===== src/rtl/seq_counter_pkg.sv =====
`default_nettype none
// ============================================================================
//  Module      : seq_counter_pkg
//  Description : Shared definitions for the sequence counter: FSM state
//                encoding and default widths for the count and wrap counter.
//  Revision    : 1.0 - initial release
// ============================================================================
package seq_counter_pkg;

    // Default width of limit, count and captured terminal value.
    localparam int unsigned c_n_default = 4;
    // Default width of the saturating wrap counter.
    localparam int unsigned c_w_default = 4;

    typedef enum logic [1:0] {
        ST_IDLE = 2'd0,
        ST_RUN  = 2'd1,
        ST_DONE = 2'd2
    } state_t;

endpackage : seq_counter_pkg
`default_nettype wire


===== src/rtl/sat_counter.sv =====
`default_nettype none
// ============================================================================
//  Module      : sat_counter
//  Description : W-bit up counter that sticks at all-ones.
//  Ports       : clk_i - clock (rising edge)
//                rn_i  - asynchronous active-low reset
//                clr   - synchronous clear to zero (wins over inc)
//                inc   - increment request
//                q     - current value
//  Revision    : 1.0 - initial release
// ============================================================================
module sat_counter
    import seq_counter_pkg::*;
#(
    parameter int unsigned W = c_w_default
) (
    input  logic         clk_i,
    input  logic         rn_i,
    input  logic         clr,
    input  logic         inc,
    output logic [W-1:0] q
);

    localparam logic [W-1:0] c_max = '1;
    localparam logic [W-1:0] c_one = W'(1);

    logic [W-1:0] r_q;

    always_ff @(posedge clk_i or negedge rn_i) begin
        if (!rn_i) begin
            r_q <= '0;
        end else if (clr) begin
            r_q <= '0;
        end else if (inc && (r_q != c_max)) begin
            r_q <= r_q + c_one;
        end
    end

    assign q = r_q;

endmodule : sat_counter
`default_nettype wire


===== src/rtl/seq_counter.sv =====
`default_nettype none
// ============================================================================
//  Module      : seq_counter
//  Description : Up/down counter with a programmable terminal value, one-shot
//                or auto-reload mode, terminal pulse, captured terminal value
//                and a saturating count of terminals reached.
//  Ports       : clk_i    - clock (rising edge)
//                rn_i     - asynchronous active-low reset
//                clr_i    - synchronous clear to IDLE (highest priority)
//                start_i  - latch limit/down/reload and begin a run
//                e_i      - count enable, one step per enabled cycle in RUN
//                limit_i  - terminal value (sampled on start)
//                down_i   - 1 = count from limit down to 0 (sampled on start)
//                reload_i - 1 = restart at terminal (sampled on start)
//                count_o  - current count
//                tc_o     - one-cycle terminal-count pulse
//                seq_o    - count value captured at the last terminal
//                busy_o   - high in RUN
//                done_o   - high in DONE
//                wraps_o  - terminals reached since start, saturating
//  Revision    : 1.0 - initial release
// ============================================================================
module seq_counter
    import seq_counter_pkg::*;
#(
    parameter int unsigned N = c_n_default,
    parameter int unsigned W = c_w_default
) (
    input  logic         clk_i,
    input  logic         rn_i,
    input  logic         clr_i,
    input  logic         start_i,
    input  logic         e_i,
    input  logic [N-1:0] limit_i,
    input  logic         down_i,
    input  logic         reload_i,
    output logic [N-1:0] count_o,
    output logic         tc_o,
    output logic [N-1:0] seq_o,
    output logic         busy_o,
    output logic         done_o,
    output logic [W-1:0] wraps_o
);

    localparam logic [N-1:0] c_one = N'(1);

    state_t       r_state;
    state_t       w_state_nxt;
    logic [N-1:0] r_count;
    logic [N-1:0] w_count_nxt;
    logic [N-1:0] r_seq;
    logic [N-1:0] w_seq_nxt;
    logic [N-1:0] r_limit;
    logic [N-1:0] w_limit_nxt;
    logic         r_down;
    logic         w_down_nxt;
    logic         r_reload;
    logic         w_reload_nxt;
    logic         r_tc;
    logic         w_tc_nxt;
    logic         r_busy;
    logic         r_done;
    logic         w_wrap_clr;
    logic         w_wrap_inc;

    logic [N-1:0] w_terminal;
    logic [N-1:0] w_start_val;
    logic         w_at_term;

    // The run ends where it would start in the opposite direction, so the
    // terminal and the reload value are mirror images of each other.
    assign w_terminal  = r_down ? '0 : r_limit;
    assign w_start_val = r_down ? r_limit : '0;
    assign w_at_term   = (r_count == w_terminal);

    // ------------------------------------------------------------------
    // Next-state / datapath logic. Priority: clr_i > start_i > e_i.
    // ------------------------------------------------------------------
    always_comb begin
        w_state_nxt  = r_state;
        w_count_nxt  = r_count;
        w_seq_nxt    = r_seq;
        w_limit_nxt  = r_limit;
        w_down_nxt   = r_down;
        w_reload_nxt = r_reload;
        w_tc_nxt     = 1'b0;
        w_wrap_clr   = 1'b0;
        w_wrap_inc   = 1'b0;

        if (clr_i) begin
            w_state_nxt = ST_IDLE;
            w_count_nxt = '0;
            w_seq_nxt   = '0;
            w_wrap_clr  = 1'b1;
        end else if (start_i) begin
            // Also aborts a run in progress without a terminal pulse.
            w_limit_nxt  = limit_i;
            w_down_nxt   = down_i;
            w_reload_nxt = reload_i;
            w_count_nxt  = down_i ? limit_i : '0;
            w_wrap_clr   = 1'b1;
            w_state_nxt  = ST_RUN;
        end else begin
            case (r_state)
                ST_RUN: begin
                    if (e_i) begin
                        if (w_at_term) begin
                            w_tc_nxt   = 1'b1;
                            w_seq_nxt  = r_count;
                            w_wrap_inc = 1'b1;
                            if (r_reload) begin
                                w_count_nxt = w_start_val;
                            end else begin
                                w_state_nxt = ST_DONE;
                            end
                        end else begin
                            // Modulo-2^N step; never reaches the carry since
                            // the terminal is always hit first.
                            w_count_nxt = r_down ? (r_count - c_one)
                                                 : (r_count + c_one);
                        end
                    end
                end
                default: begin
                    // IDLE and DONE ignore e_i and hold everything.
                end
            endcase
        end
    end

    // ------------------------------------------------------------------
    // State and output registers.
    // ------------------------------------------------------------------
    always_ff @(posedge clk_i or negedge rn_i) begin
        if (!rn_i) begin
            r_state  <= ST_IDLE;
            r_count  <= '0;
            r_seq    <= '0;
            r_limit  <= '0;
            r_down   <= 1'b0;
            r_reload <= 1'b0;
            r_tc     <= 1'b0;
            r_busy   <= 1'b0;
            r_done   <= 1'b0;
        end else begin
            r_state  <= w_state_nxt;
            r_count  <= w_count_nxt;
            r_seq    <= w_seq_nxt;
            r_limit  <= w_limit_nxt;
            r_down   <= w_down_nxt;
            r_reload <= w_reload_nxt;
            r_tc     <= w_tc_nxt;
            // Status flags are registered alongside the state so they are
            // glitch-free flop outputs rather than a decode.
            r_busy   <= (w_state_nxt == ST_RUN);
            r_done   <= (w_state_nxt == ST_DONE);
        end
    end

    sat_counter #(
        .W (W)
    ) u_wraps (
        .clk_i (clk_i),
        .rn_i  (rn_i),
        .clr   (w_wrap_clr),
        .inc   (w_wrap_inc),
        .q     (wraps_o)
    );

    assign count_o = r_count;
    assign tc_o    = r_tc;
    assign seq_o   = r_seq;
    assign busy_o  = r_busy;
    assign done_o  = r_done;

endmodule : seq_counter
`default_nettype wire


===== config.mk =====
export PLATFORM = ihp-sg13g2
export DESIGN_NAME = seq_counter
export DESIGN_NICKNAME = d
export VERILOG_FILES = /design/src/rtl/seq_counter_pkg.sv /design/src/rtl/sat_counter.sv /design/src/rtl/seq_counter.sv
export SDC_FILE = /design/constraint.sdc
export NUM_CORES = 1
export LEC_CHECK = 0
export ABC_AREA = 1
export CAP_MARGIN = 20
export CORE_MARGIN = 20
export CORE_UTILIZATION = 60
export CTS_BUF_LIST = sg13g2_buf_4
export DETAILED_ROUTE_END_ITERATION = 10
export DONT_BUFFER_PORTS = 1
export PLACE_DENSITY = 0.8
export SYNTH_ARGS = -nofsm -noshare
export SYNTH_HDL_FRONTEND = slang
export SYNTH_HIERARCHICAL = 1
export SYNTH_SLANG_ARGS = --single-unit

===== constraint.sdc =====
create_clock -name clk_i -period 2.7 [get_ports clk_i]
set_clock_uncertainty 0.15 [all_clocks]
set_input_delay 0.135 -clock clk_i [delete_from_list [all_inputs] [get_ports clk_i]]
set_output_delay 0.135 -clock clk_i [all_outputs]
set_load 0.1 [all_outputs]

==> impl_metrics.yaml <==
yosys:
  ys_types: 21
  postSynthAreaPerCell_sq_um: 14.2
  yosys_warnings: 4
  synth_cells: 171
  syn_area_sq_um: 2430
  yosys-top-cells-area: "dfrbpq_1 (46%), nand2_1 (11%), nand2_2 (5.4%), nand3_1 (5.2%), inv_1 (5.2%)"
  yosysTopAreaCell: "dfrbpq_1"
  ys_ff_latch: 23
  ys_seq_area_frac: 0.464
  synth_nets: 182
  synth_top_area_frac: 0.464
setup_path:
  critPathMaxFanout: 6
  crit_buf_inv: 3
  cp.arrival_ns: 2.44
  end_kind: "flop"
  crit_family: "buffers and inverters"
  critPathMaxStageDelay_ns: 0.52
  cp-start-kind: "flop"
  crit_type: "flop to flop"
  crit_chain: "inv_1, nand2_2, nand2_1, nand2_1, nand2_2, nor2_2, nand2_2, nor3_2, nand2b_2, dlygate4sd3_1, o21ai_1, dlygate4sd3_1"
  cp_slowest_cell: "dfrbpq_1"
  required_ns: 2.63
  cpMostUsedCell: "nand2_2"
detailed_routing:
  wl_metal3_um: 1970
  postRouteAntennaNets: 0
  via_per_inst: 5.86
  drc: 0
  wl_per_cell_um: 21.7
  first_pass_iters: 4
  wl_metal4_um: 164
  metal2_length_um: 2160
  num_vias: 1161
  drt-initial-drc-count: 72
  routed_wl_um: 4290
power:
  p_leak_nw: 85.1
  peakVddDrop_mv: 3.10
  cellPowerDensity_nw_per_um2: 311
layout:
  area_growth_pct: 13.2
  antenna_cells: 0
  drive_gt1_frac: 0.146
  final_util: 0.717
  nets: 210
  post-route-cell-area_sq_um: 2750
floorplanning:
  n_tap_cell: 0
  start_util: 0.634
  core_region_area_sq_um: 3830
  die_w_um: 104
  ios: 26
  num_rows: 16
  die-area_sq_um: 10700
  die_y_um: 104
cts:
  cts-buffers-inserted: 5
  cts_tree: "built"
  h-tree-depth: 2
  cts.reportedPaths.clkPinSlew_ns: 0.04
  cts-resized-gates: 0
  clk_latency_ns: 0.19
  cts_buffer_depth: 2
  root_buffer: "buf_4"
  clock_sinks: 23
place:
  dpl_cell_area_sq_um: 2410
  io_buffers: 0
  place_hpwl_um: 3200
  gp_congestion: 0.512
timing:
  fin_crit_ns: 2.52
  max-slew-margin-rel: 0.794
  rsz0062_at_grt: "no"
  finalCritPeriodShare: 0.932
  tightestPinTransition_ns: 0.517
  timing.fmax_mhz: 397
  setup_viol: 0
  drv_fanout: 0
  fin_tns_setup_ns: 0
  hold_viol_final: 0
  finalMaxSlewViolations: 0
min_path:
  hold_path_class: "input pin to flop"
global_routing:
  grt.overflow.total: 0
  first_global_vias: 1175
  grt_pass1_wl_um: 7100
  antenna_found_initial: 0
  gr-usage-all-layers: 0.0601
  grt_max_degree: 24
run_status:
  status: "completed"
flow_run:
  drv_cap: 0
==> synthesized netlist by cell type, drive strengths merged <==
library cell,n
o21ai,9
nand3,14
buf,2
xnor2,4
nor2,18
a21oi,12
inv,24
nand2b,3
nor3,2
nand4,4
dfrbpq,23
nand2,50
nor2b,6
==> report_power, final <==
part	internal [W]	switching [W]
Combinational	0.0000639	0.000110
Sequential	0.000491	0.0000485
Clock	0.0000694	0.0000727
Total	0.000624	0.000231
==> tightest hold or removal path, stage by stage <==
cell	delay, ns
nor2b_1	0.10
a21oi_1	0.08
inv_1	0.04
==> cell type report <==
type | count | area, sq um
inverters | 24 | 143
fillers | 174 | 1090
clock buffers | 5 | 72.6
flip-flops and latches | 23 | 1130
clock inverters | 1 | 5.44
multi-input cells | 122 | 1100
repair buffers | 23 | 294
==> placed cells by master (no fill, tap or decap), types with 2 or more instances in the layout <==
master and n:
o21ai_1 9, xnor2_1 4, nand2b_2 2, a21oi_1 11, dlygate4sd3_1 14, buf_4 5
nor2b_2 2, nor2b_1 4, nor2_1 13, dfrbpq_1 23, nor2_2 5, nand2_2 12
nand3_1 14, buf_1 9, nand2_1 38, inv_1 24, nand4_1 4
==> repair_timing <==
| action | in CTS | in global routing |
|---|---|---|
| hold buffers | 14 | 0 |
| hold endpoints to repair | 41 | 0 |
| setup buffers | 0 | 0 |
==> worst paths after layout <==
kind                            startpoint         end  slack, ns  cells past startpoint
worst max-delay path            count_o[1]    seq_o[0]       0.18                     12
worst min-delay path               start_i  r_state[0]       0.05                      3
worst max register to register  count_o[1]    seq_o[0]       0.18                     12
worst min register to register  r_state[1]  r_state[1]       0.18                      2
max in group asynchronous             rn_i    seq_o[2]       1.69                      3
min in group asynchronous             rn_i    seq_o[0]       0.42                      2
==> through the flow <==
step / total power (W) / std cells / setup slack, ns / hold slack [ns]
CTS: 0.000854 / 194 / 0.220 / 0.0428
global route: 0.000890 / 198 / 0.00716 / 0.0469
global placement: 0.000694 / 174 / 0.825 / 0.0862
detailed placement: 0.000698 / 174 / 0.733 / 0.0903
floorplan: 0.000675 / 171 / 0.935 / 0.0820
finish: 0.000856 / 198 / 0.182 / 0.0461
==> flip-flops by register name (all words and copies together), names as in the netlist <==
register and count:
r_limit 4, busy_o 1, u_wraps/q 4, r_state 2
tc_o 1, seq_o 4, r_down 1, r_reload 1
count_o 4, done_o 1
==> metal layers <==
metal | vias to the layer above | GRT usage | part of all wire
Metal3 | 34 | 0.0909 | 0.46
Metal5 | - | 0 | 0
Metal4 | 0 | 0 | 0.038
Metal2 | 513 | 0.158 | 0.50
Metal1 | 614 | - | -
==> cell families after synthesis <==
group / Yosys count / synth area share
AND/OR/NAND/NOR: 97 / 0.351
flip-flops: 23 / 0.464
AO/OA/AOI/OAI: 21 / 0.0807
XOR/XNOR: 4 / 0.0239
buffers and inverters: 26 / 0.0807
(Power assumes the default switching activity.)
